### config.mk
export PLATFORM = asap7
export DESIGN_NAME = riscv_lsu
export DESIGN_NICKNAME = d
export VERILOG_FILES = /design/src/rtl/riscv_lsu.sv
export SDC_FILE = /design/constraint.sdc
export NUM_CORES = 1
export LEC_CHECK = 0
export BUFFER_PORTS_ARGS = -buffer_cell BUFx2_ASAP7_75t_R
export CORE_AREA = 1 1 13.7 13.9
export CORNER = TC
export CTS_CLUSTER_DIAMETER = 30
export DETAILED_ROUTE_END_ITERATION = 16
export DIE_AREA = 0 0 14.7 14.9
export GPL_TIMING_DRIVEN = 0
export PLACE_DENSITY = 0.82
export SETUP_SLACK_MARGIN = 2.0
export SYNTH_ARGS = -nofsm -noshare
export SYNTH_HDL_FRONTEND = slang
export SYNTH_SLANG_ARGS = --single-unit
export TNS_END_PERCENT = 30
### constraint.sdc
# times in ps, capacitances in fF
create_clock -name clk -period 320 [get_ports clk]
set_input_delay 32 -clock clk [delete_from_list [all_inputs] [get_ports clk]]
set_output_delay 32 -clock clk [all_outputs]
set_load 2 [all_outputs]
### src/rtl/riscv_lsu.sv
// Load/store unit: turns an ALU effective address plus funct3 into one aligned,
// byte-enabled word access and returns extended load data as a one-cycle response.
module riscv_lsu #(
  parameter int WORD_LENGTH = 32
) (
  input  logic                   clk,
  input  logic                   rst,
  input  logic                   req_valid,
  output logic                   req_ready,
  input  logic                   req_we,
  input  logic [2:0]             req_funct3,
  input  logic [WORD_LENGTH-1:0] req_addr,
  input  logic [WORD_LENGTH-1:0] req_wdata,
  output logic                   resp_valid,
  output logic                   resp_fault,
  output logic [WORD_LENGTH-1:0] resp_rdata,
  output logic                   mem_req,
  output logic                   mem_we,
  output logic [WORD_LENGTH-1:0] mem_addr,
  output logic [3:0]             mem_be,
  output logic [WORD_LENGTH-1:0] mem_wdata,
  input  logic                   mem_ack,
  input  logic [WORD_LENGTH-1:0] mem_rdata
);

  localparam logic [1:0] S_IDLE = 2'd0;
  localparam logic [1:0] S_BUSY = 2'd1;
  localparam logic [1:0] S_RESP = 2'd2;

  logic [1:0]             state;
  logic                   we_p0;
  logic [2:0]             funct3_p0;
  logic [WORD_LENGTH-1:0] addr_p0;
  logic [WORD_LENGTH-1:0] wdata_p0;
  logic                   fault_p1;
  logic [WORD_LENGTH-1:0] rdata_p1;
  logic                   busy;
  logic                   resp;

  function automatic logic legal_op(input logic we, input logic [2:0] f3,
                                    input logic [1:0] a);
    logic ok;
    case (f3)
      3'b000:  ok = 1'b1;
      3'b001:  ok = ~a[0];
      3'b010:  ok = (a == 2'b00);
      3'b100:  ok = ~we;
      3'b101:  ok = ~we & ~a[0];
      default: ok = 1'b0;
    endcase
    return ok;
  endfunction

  function automatic logic [3:0] byte_en(input logic [2:0] f3, input logic [1:0] a);
    logic [3:0] be;
    case (f3[1:0])
      2'b00:   be = 4'b0001 << a;
      2'b01:   be = 4'b0011 << a;
      default: be = 4'b1111;
    endcase
    return be;
  endfunction

  function automatic logic [WORD_LENGTH-1:0] lane_data(input logic [2:0] f3,
                                                       input logic [WORD_LENGTH-1:0] w);
    logic [WORD_LENGTH-1:0] d;
    case (f3[1:0])
      2'b00:   d = {4{w[7:0]}};
      2'b01:   d = {2{w[15:0]}};
      default: d = w;
    endcase
    return d;
  endfunction

  // Bit 2 of funct3 selects zero extension; bits [1:0] select the width.
  function automatic logic [WORD_LENGTH-1:0] load_extract(input logic [2:0] f3,
                                                          input logic [1:0] a,
                                                          input logic [WORD_LENGTH-1:0] rd);
    logic        [WORD_LENGTH-1:0] shifted;
    logic signed [7:0]             b;
    logic signed [15:0]            h;
    logic signed [WORD_LENGTH-1:0] ext;
    shifted = rd >> {a, 3'b000};
    b       = signed'(shifted[7:0]);
    h       = signed'(shifted[15:0]);
    case (f3)
      3'b000:  ext = WORD_LENGTH'(b);
      3'b001:  ext = WORD_LENGTH'(h);
      3'b100:  ext = signed'({24'd0, shifted[7:0]});
      3'b101:  ext = signed'({16'd0, shifted[15:0]});
      default: ext = signed'(shifted);
    endcase
    return unsigned'(ext);
  endfunction

  // Stage p0: request capture and legality; stage p1: response registers.
  always_ff @(posedge clk) begin
    if (rst) begin
      state     <= S_IDLE;
      we_p0     <= 1'b0;
      funct3_p0 <= 3'd0;
      addr_p0   <= '0;
      wdata_p0  <= '0;
      fault_p1  <= 1'b0;
      rdata_p1  <= '0;
    end else begin
      case (state)
        S_IDLE: begin
          if (req_valid) begin
            we_p0     <= req_we;
            funct3_p0 <= req_funct3;
            addr_p0   <= req_addr;
            wdata_p0  <= req_wdata;
            if (legal_op(req_we, req_funct3, req_addr[1:0])) begin
              state <= S_BUSY;
            end else begin
              state    <= S_RESP;
              fault_p1 <= 1'b1;
              rdata_p1 <= '0;
            end
          end
        end
        S_BUSY: begin
          if (mem_ack) begin
            state    <= S_RESP;
            fault_p1 <= 1'b0;
            rdata_p1 <= we_p0 ? '0 : load_extract(funct3_p0, addr_p0[1:0], mem_rdata);
          end
        end
        S_RESP:  state <= S_IDLE;
        default: state <= S_IDLE;
      endcase
    end
  end

  // Outputs decode from state and captured registers only.
  assign busy       = (state == S_BUSY);
  assign resp       = (state == S_RESP);
  assign req_ready  = (state == S_IDLE);
  assign mem_req    = busy;
  assign mem_we     = busy & we_p0;
  assign mem_addr   = busy ? {addr_p0[WORD_LENGTH-1:2], 2'b00} : '0;
  assign mem_be     = busy ? byte_en(funct3_p0, addr_p0[1:0]) : 4'b0000;
  assign mem_wdata  = busy ? lane_data(funct3_p0, wdata_p0) : '0;
  assign resp_valid = resp;
  assign resp_fault = resp & fault_p1;
  assign resp_rdata = resp ? rdata_p1 : '0;

endmodule

==> flow_summary.json, run 1 <==
{
  "outcome": "completed",
  "clock_latency_ps": 68,
  "setup_violations": 0,
  "ys_ff_latch": 103,
  "ys_seq_area_share_pct": 35.9,
  "syn-instance-count": 677,
  "clock-sinks": 103,
  "grt_start_max_net_pins": 20,
  "fp.dieW_um": 14.7,
  "chipHeight_um": 14.9,
  "dp_slack_ps": 6.24,
  "n_antenna_cell": 0,
  "fin_tns_setup_ps": 0,
  "grt-ovfl-total": 0,
  "synth_comb_area_leader": "compound AO/OA/AOI/OAI gates",
  "report.power.total_uw": 988,
  "io_buffers": 206,
  "synth_warnings": 1,
  "core_area_sq_um": 160,
  "finalNonFillerCells": 1074,
  "dieArea_sq_um": 219,
  "synthFlopType": "DFFHQNx1",
  "r2r.worst_path.cells": 7,
  "async_reset_ff_share_pct": 0,
  "fin_nets": 1079,
  "rrSetupSlack_ps": 32,
  "rows": 47,
  "critPathCaptureType": "output pin",
  "grt_pass1_vias": 7032,
  "wl_um": 2320,
  "stdcell_area_sq_um": 111,
  "synth_top_area_share_pct": 35.9,
  "crit_chain": "BUFx6f, NAND2x2, BUFx6f, BUFx3, NOR2x1, BUFx2",
  "grt_setup_unrepaired": "true",
  "yosysTopAreaCell": "DFFHQNx1",
  "ctsRootBufferMaster": "BUFx4",
  "synth.distinct_cells": 32,
  "vias_per_cell": 7.20,
  "worstSetupStartpointType": "flop",
  "r2r-end": "rdata_p1[14]$_SDFFE_PP0P_",
  "hpwlAfterDp_um": 1750,
  "crit_end": "mem_addr[6]",
  "grt_first_pass_wirelength_um": 3500,
  "ant_nets": 0,
  "r2r_start": "state[0]$_SDFFE_PP0P_",
  "cp-startpoint": "state[1]$_SDFFE_PP0P_",
  "wl_per_cell_um": 2.16,
  "synthTopCellsByArea": "DFFHQNx1 36%, OA211x2 14%, NAND2x1 7.2%",
  "clock_skew_ps": 4.75,
  "wl_m4_um": 359,
  "slowest_delay_ps": 69,
  "fin_crit_sh_pct": 97.1,
  "synth_area_sq_um": 83.7,
  "grt_use_total_pct": 12.5,
  "utilization_pct": 69.2,
  "clkTransAtPathRegs_ps": 30,
  "cp.required_ps": 288,
  "drt_iter0_drc": 236,
  "power_density_nw_per_um2": 8900,
  "syn_avg_cell_area_sq_um": 0.124,
  "worst_hold_slack_ps": 8.33,
  "synth_common_cells": "103 x DFFHQNx1, 103 x OA211x2, 69 x NAND2x1, 66 x NOR2x1, 56 x BUFx2",
  "drt_pre_antenna_iters": 5,
  "slew_viol_final": 0,
  "cp_common_cell": "BUFx6f",
  "ir_drop_mv": 3.20,
  "cts-htree-levels": 3,
  "min_period_ps": 311,
  "via_count": 7732,
  "hold_viol": 0,
  "worst_pin_slew_ps": 87.1,
  "crit_type": "flop to output pin",
  "drive_above_1_share_pct": 55.3,
  "arrival_ps": 279,
  "place_congestion": 0.598,
  "maxSlewHeadroom_pct": 72.8,
  "synthAdderAreaFrac_pct": 0,
  "placed_cells": 978,
  "cp_slowest_cell": "DFFHQNx1",
  "critPathMaxFanout": 10,
  "hp-class": "input port to flop",
  "max_cap_viol_count": 0,
  "dpl_cell_area_sq_um": 101,
  "p_leak_nw": 103,
  "clk_path_buf_depth": 2,
  "drc": 0,
  "wl_m3_um": 1050,
  "pin_count": 209,
  "fmax_mhz": 3220,
  "start_util_pct": 52.2,
  "cts_tree": "done",
  "cts_buffers": 9,
  "synth_compound_area_share_pct": 30.1,
  "final.setup.worst_slack_ps": 9.30,
  "synthToLayoutAreaGrowth_pct": 32.5,
  "synth_xor_area_share_pct": 0,
  "synth-simple-area-share_pct": 24.6,
  "wl_m2_um": 804
}
report_power, final:
group / total (mW) / switching (mW) / internal (mW)
clock network: 0.267 / 0.132 / 0.135
logic: 0.287 / 0.142 / 0.145
registers: 0.434 / 0.0213 / 0.413
total: 0.988 / 0.295 / 0.692
worst min-delay path by stage:
stage | to | slack, ps | cells after the start | start
floorplan | state[0]$_SDFFE_PP0P_ | 44 | 2 | mem_ack
CTS | addr_p0[7]$_SDFFE_PP0P_ | 7 | 3 | req_addr[7]
detailed placement | rdata_p1[23]$_SDFFE_PP0P_ | 54 | 1 | rdata_p1[23]$_SDFFE_PP0P_
global route | addr_p0[12]$_SDFFE_PP0P_ | 3 | 3 | req_addr[12]
global placement | rdata_p1[19]$_SDFFE_PP0P_ | 54 | 1 | rdata_p1[19]$_SDFFE_PP0P_
finish | rdata_p1[8]$_SDFFE_PP0P_ | 8 | 3 | mem_rdata[16]
layout make-up:
| cell class | instances | area, sq um |
|---|---|---|
| Multi-Input combinational cell | 449 | 45.9 |
| Inverter | 57 | 2.64 |
| Buffer | 63 | 5.61 |
| Sequential cell | 103 | 30.0 |
| Clock inverter | 1 | 0.117 |
| Tap cell | 94 | 2.74 |
| Tie cell | 2 | 0.0875 |
| Timing Repair Buffer | 290 | 21.6 |
| Fill cell | 861 | 49.4 |
| Clock buffer | 15 | 2.20 |
cell usage in the layout, fill, tap and decap left out, types with 2 or more instances in the layout:
cell type and count:
BUFx2 306, OA211x2 103, DFFHQNx1 103, NAND2x1 68
NOR2x1 66, AO21x1 53, INVx1 52, AND3x1 35
BUFx3 32, AND2x2 28, OA21x2 18, BUFx6f 11
AO32x1 10, AO221x1 9, OAI22x1 9, OR3x1 9
BUFx4 9, AOI211x1 8, OR2x2 7, AO22x1 7
NAND2x2 6, BUFx4f 6, AND4x1 3, BUFx10 3
INVx2 2, INVx3 2, AND2x4 2, OAI21x1 2
TIELOx1 2
sequential cells by signal, indices dropped and copies added (netlist names):
signal     flops
addr_p0       32
fault_p1       1
funct3_p0      3
rdata_p1      32
state          2
wdata_p0      32
we_p0          1
metal layers:
layer / GRT usage [%] / vias to the layer above / part of all wire (%)
M5: 4.35 / 0 / 4.6
M6: 0 / 0 / 0
M3: 23.8 / 679 / 45
M4: 5.35 / 134 / 15
M7: 0 / - / 0
M2: 28.0 / 3975 / 35
M1: - / 2944 / -
repair_timing:
item	4_1_cts	5_1_grt
pin swaps	2	1
endpoints found under the setup margin	70	68
resized for setup	28	22
hold endpoints to repair	73	0
hold buffers	70	0
setup buffers	4	10
worst max-delay path: cells and delay by family, from the launching register on:
| family | cells | cell delay [ps] |
|---|---|---|
| buffers and inverters | 4 | 108 |
| flip-flops | 1 | 69 |
| AND/OR/NAND/NOR | 2 | 31 |
kinds of logic (layout without fill, tap and decap cells):
group	Yosys count	count (layout)
DFF	103	103
other	1	2
and+or+nand+nor	228	228
AOI/OAI and AO/OA	221	221
buffers and inverters	124	426
No activity file was read; power rests on OpenSTA's default activity.
==> run 2: changes to the inputs <==
Settings changed: RECOVER_POWER set to 25, REMOVE_ABC_BUFFERS set to 1.
==> run 2 against run 1 <==
Effect of this change: register-to-register slack lost 22 ps; combinational power shrank 4%; critical path depth shrank 1; largest power group unchanged; non-clock buffer count shrank 50; utilization shrank 1.8 points; via count shrank 2.4%; first-iteration DRC count grew 29%; final cell count shrank 4.6%; worst hold slack is essentially flat.
==> flow_summary.json, run 2 (synthesized netlist as in run 1, its figures left out) <==
{
  "crit_family": "buffers and inverters",
  "critical_path_buf_inv_count": 3,
  "clock_latency_ps": 68,
  "placed_cells": 917,
  "cts-htree-levels": 3,
  "combPwrFrac_pct": 28.9,
  "via_count": 7544,
  "clock-sinks": 103,
  "ir_drop_mv": 2.92,
  "worstSetupStartpointType": "flop",
  "clk_path_buf_depth": 2,
  "layout_commonest_cell": "BUFx2",
  "worst_pin_slew_ps": 142,
  "cp_num_cells": 5,
  "fmax_mhz": 3150,
  "clkPwrFrac_pct": 25.0,
  "power_density_nw_per_um2": 8780,
  "report.power.total_uw": 949,
  "finalNonFillerCells": 1025,
  "drt_iter0_drc": 305,
  "cts_tree": "done",
  "rrSetupSlack_ps": 10,
  "regArea_sq_um": 30.1,
  "grt_start_max_net_pins": 37,
  "maxSlewHeadroom_pct": 55.8,
  "cts_buffers": 9,
  "setup_violations": 0,
  "fp.dieW_um": 14.7,
  "n_antenna_cell": 0,
  "r2r-end": "wdata_p0[24]$_SDFFE_PP0P_",
  "grt_setup_unrepaired": "true",
  "io_buffers": 206,
  "core_area_sq_um": 160,
  "ctsRootBufferMaster": "BUFx4",
  "arrival_ps": 286,
  "critPathCaptureType": "output pin",
  "outcome": "completed",
  "cp.required_ps": 288,
  "dp_slack_ps": -279,
  "worst_hold_slack_ps": 8.29,
  "grt_first_pass_wirelength_um": 3460,
  "grt_use_total_pct": 12.3,
  "fin_crit_sh_pct": 99.3,
  "start_util_pct": 52.2,
  "fin_tns_setup_ps": 0,
  "clkTransAtPathRegs_ps": 32,
  "pin_count": 209,
  "min_period_ps": 318,
  "ant_nets": 0,
  "switching_share_pct": 30.8,
  "r2r.worst_path.cells": 7,
  "final.setup.worst_slack_ps": 2.26,
  "max_cap_viol_count": 0,
  "cp_slowest_cell": "DFFHQNx2",
  "fin_nets": 1031,
  "final_cell_mix": "277 x BUFx2, 103 x OA211x2, 97 x DFFHQNx1",
  "p_leak_nw": 99.0,
  "clock_skew_ps": 5.58,
  "crit_chain": "BUFx6f, NAND2x2, INVx4, OA211x2, BUFx2",
  "grt_pass1_vias": 7107,
  "crit_type": "flop to output pin",
  "hp-class": "input port to flop",
  "hold_viol": 0,
  "dieArea_sq_um": 219,
  "vias_per_cell": 7.36,
  "drt_pre_antenna_iters": 6,
  "drc": 0,
  "grt-ovfl-total": 0,
  "intPower_uw": 657,
  "drive_above_1_share_pct": 53.7,
  "p_sw_uw": 292,
  "place_congestion": 0.597,
  "multi_input_area_sq_um": 46.2,
  "wl_per_cell_um": 2.21,
  "cp-startpoint": "state[1]$_SDFFE_PP0P_",
  "rows": 47,
  "crit_end": "mem_wdata[15]",
  "critPathMaxFanout": 27,
  "seqPwrFrac_pct": 46.0,
  "hpwlAfterDp_um": 1500,
  "top_regs": "addr_p0: 32 flops, rdata_p1: 32 flops, wdata_p0: 32 flops",
  "chipHeight_um": 14.9,
  "fill_cells": 762,
  "synthToLayoutAreaGrowth_pct": 29.0,
  "r2r_start": "state[0]$_SDFFE_PP0P_",
  "slowest_delay_ps": 64,
  "wl_um": 2270,
  "slew_viol_final": 0
}
-- run 2: cell count changes in the layout (fill, tap and decap cells not counted), sizes merged --
cell and delta:
BUF -52, NAND2 +2, CKINVDC +1
-- run 2: layer usage --
metal / wire, um / global-route usage [%] / vias up
M3: 1060 / 23.9 / 638
M5: 145 / 5.62 / 0
M2: 740 / 26.2 / 3918
M4: 326 / 4.80 / 139
M6: 0 / 0 / 0
M1: - / - / 2849
M7: 0 / 0 / -
-- run 2: worst min path at each step --
stage	startpoint	end	slack (ps)	cells after the start
floorplan	mem_ack	state[0]$_SDFFE_PP0P_	44	2
global placement	rdata_p1[17]$_SDFFE_PP0P_	rdata_p1[17]$_SDFFE_PP0P_	54	1
detailed placement	rdata_p1[22]$_SDFFE_PP0P_	rdata_p1[22]$_SDFFE_PP0P_	55	1
CTS	mem_rdata[21]	rdata_p1[13]$_SDFFE_PP0P_	6	3
global route	req_addr[25]	addr_p0[25]$_SDFFE_PP0P_	4	3
finish	req_wdata[19]	wdata_p0[19]$_SDFFE_PP0P_	8	3
-- run 2: worst min-delay path, stage by stage --
cell     delay (ps)
BUFx2            15
BUFx2            17
OA211x2          30
-- run 2: final cells by class --
type                       count  area share, %
multi-input combinational    451           42.8
sequential                   103           27.9
timing repair buffer         303           22.2
tap                           94           2.54
inverter                      57           2.52
clock buffer                  13           1.58
clock inverter                 2          0.405
tie                            2         0.0810
-- run 2: metrics by stage --
step / instance area (sq um) / util, %
floorplan: 78.4 / -
global placement: 96.2 / 60.0
detailed placement: 98.0 / 61.1
CTS: 108 / 67.3
global route: 108 / 67.3
finish: 108 / 67.3
-- run 2: repair_timing --
| action | in CTS | in global routing |
|---|---|---|
| setup buffers | 20 | 3 |
| gates cloned | 2 | 0 |
| hold buffers | 69 | 0 |
| endpoints found under the setup margin | 206 | 73 |
| hold endpoints to repair | 69 | 0 |
| pin swaps | 3 | 3 |
| resized for setup | 20 | 7 |
-- run 2: power by group through the flow --
stage                     clock, mW  combinational [mW]  sequential, mW
after CTS                     0.237               0.271           0.437
after floorplan                   0               0.173           0.459
after global placement            0               0.223           0.463
after detailed placement          0               0.234           0.461
final                         0.238               0.275           0.437
after global routing          0.248               0.285           0.438
==> run 3: changes to the inputs <==
Settings changed: CORE_AREA 1 1 13.7 13.9 to 1.2 1.2 13.9 14.1, DIE_AREA 0 0 14.7 14.9 to 0 0 15.1 15.3, HOLD_SLACK_MARGIN set to 2.0.
==> run 3 against run 2 <==
Effect of this change: the run now ends with setup timing unresolved; non-clock buffer count grew 13; power grew 1.4%; combinational power grew 3%; first-iteration DRC count shrank 36%; via count grew 0.45%; largest cell class unchanged.
==> flow_summary.json, run 3 (synthesized netlist as in run 1, its figures left out) <==
{
  "p_leak_nw": 105,
  "ctsRootBufferMaster": "BUFx4",
  "via_count": 7578,
  "grt_first_pass_wirelength_um": 3510,
  "slew_viol_final": 0,
  "r2r.worst_path.cells": 5,
  "wl_um": 2330,
  "n_antenna_cell": 0,
  "drt_pre_antenna_iters": 4,
  "holdPathStages": 3,
  "ir_drop_mv": 2.68,
  "finalNonFillerCells": 1040,
  "min_period_ps": 320,
  "setup_violations": 1,
  "clock_skew_ps": 4.92,
  "rows": 47,
  "wl_m2_um": 764,
  "critPathMaxFanout": 12,
  "grt_pass1_vias": 7113,
  "cts-htree-levels": 3,
  "final.setup.worst_slack_ps": -0.0866,
  "fin_nets": 1045,
  "hold_path_end": "wdata_p0[12]$_SDFFE_PP0P_",
  "rrSetupSlack_ps": 6,
  "r2r-end": "rdata_p1[25]$_SDFFE_PP0P_",
  "grt-ovfl-total": 0,
  "wl_m3_um": 1110,
  "worst_pin_slew_ps": 140,
  "layout_commonest_cell": "BUFx2",
  "cp.required_ps": 288,
  "wl_m4_um": 348,
  "hp-class": "input port to flop",
  "top_regs": "addr_p0: 32 flops, rdata_p1: 32 flops, wdata_p0: 32 flops",
  "drt_iter0_drc": 196,
  "failed_checks": "setup timing",
  "maxSlewHeadroom_pct": 56.3,
  "pin_count": 209,
  "fp.dieW_um": 15.1,
  "core_area_sq_um": 160,
  "clock_latency_ps": 68,
  "power_density_nw_per_um2": 8710,
  "drive_above_1_share_pct": 54.9,
  "chipHeight_um": 15.3,
  "worstSetupStartpointType": "flop",
  "clk_path_buf_depth": 2,
  "synthToLayoutAreaGrowth_pct": 31.9,
  "cts_tree": "done",
  "grt_use_total_pct": 11.8,
  "io_buffers": 206,
  "outcome": "finished with violations",
  "ant_nets": 0,
  "dieArea_sq_um": 231,
  "cts_buffers": 9,
  "r2r_start": "addr_p0[1]$_SDFFE_PP0P_",
  "fin_crit_sh_pct": 100,
  "hp-start": "req_wdata[12]",
  "max_cap_viol_count": 0,
  "clock-sinks": 103,
  "hold_viol": 0,
  "drc": 0,
  "clkTransAtPathRegs_ps": 34,
  "fmax_mhz": 3120,
  "placed_cells": 917,
  "critPathCaptureType": "output pin",
  "grt_start_max_net_pins": 54,
  "place_congestion": 0.607,
  "crit_type": "flop to output pin",
  "hpwlAfterDp_um": 1530,
  "report.power.total_uw": 962,
  "start_util_pct": 52.2,
  "wl_per_cell_um": 2.24,
  "final_cell_mix": "263 x BUFx2, 103 x OA211x2, 97 x DFFHQNx1",
  "arrival_ps": 288,
  "grt_setup_unrepaired": "true",
  "vias_per_cell": 7.29
}
run 3: cell type report:
| cell class | count | area, sq um |
|---|---|---|
| Fill cell | 749 | 50.0 |
| Multi-Input combinational cell | 451 | 46.5 |
| Sequential cell | 103 | 30.1 |
| Timing Repair Buffer | 316 | 26.1 |
| Inverter | 57 | 2.76 |
| Tap cell | 94 | 2.74 |
| Clock buffer | 12 | 1.59 |
| Clock inverter | 4 | 0.394 |
| Timing Repair inverter | 1 | 0.0875 |
| Tie cell | 2 | 0.0875 |
run 3: per-layer routing:
metal	vias to the layer above	track usage, %	share of wire [%]
M7	-	0	0
M6	0	0	0
M5	0	3.76	4.6
M4	116	4.99	15
M3	668	23.7	48
M2	3916	24.8	33
M1	2878	-	-
run 3: worst max-delay path by stage:
| stage | endpoint | slack, ps | depth (start not counted) | start |
|---|---|---|---|---|
| after detailed placement | mem_wdata[13] | -274 | 5 | state[0]$_SDFFE_PP0P_ |
| after CTS | addr_p0[29]$_SDFFE_PP0P_ | 0.6 | 8 | state[0]$_SDFFE_PP0P_ |
| after floorplan | mem_wdata[10] | -156 | 4 | state[0]$_SDFFE_PP0P_ |
| after global routing | mem_wdata[17] | -9 | 5 | state[1]$_SDFFE_PP0P_ |
| after global placement | mem_wdata[11] | -264 | 5 | state[0]$_SDFFE_PP0P_ |
| final | mem_wdata[17] | -0.09 | 5 | state[1]$_SDFFE_PP0P_ |
run 3: stage by stage:
stage | hold slack (ps) | utilization [%] | instance area [sq um] | setup WS, ps | setup TNS [ps]
finish | 6.37 | 68.8 | 110 | -0.0866 | -0.0866
global route | 2.02 | 68.8 | 110 | -9.12 | -148
floorplan | 44.1 | - | 78.4 | -156 | -13331
detailed placement | 54.4 | 61.1 | 98.0 | -274 | -17570
global placement | 53.9 | 60.0 | 96.2 | -264 | -25190
CTS | 5.16 | 67.2 | 108 | 0.568 | 0
run 3: what timing repair did:
action,CTS,global route
endpoints found under the setup margin,198,65
setup buffers,21,10
hold buffers,69,4
gates resized for setup,27,34
gates cloned,1,2
endpoints found under the hold margin,69,5
pin swaps,4,2
run 3: power breakdown:
part           internal [mW]  leakage [nW]  switching [mW]
clock network          0.101          2.55           0.139
registers              0.413          23.5          0.0243
logic                  0.145          79.0           0.139
run 3: critical path: stages, from the launching register on:
cell and delay [ps]:
DFFHQNx2 75, BUFx6f 29, NAND2x2 26, INVx4 23, OA211x2 42, BUFx2 23
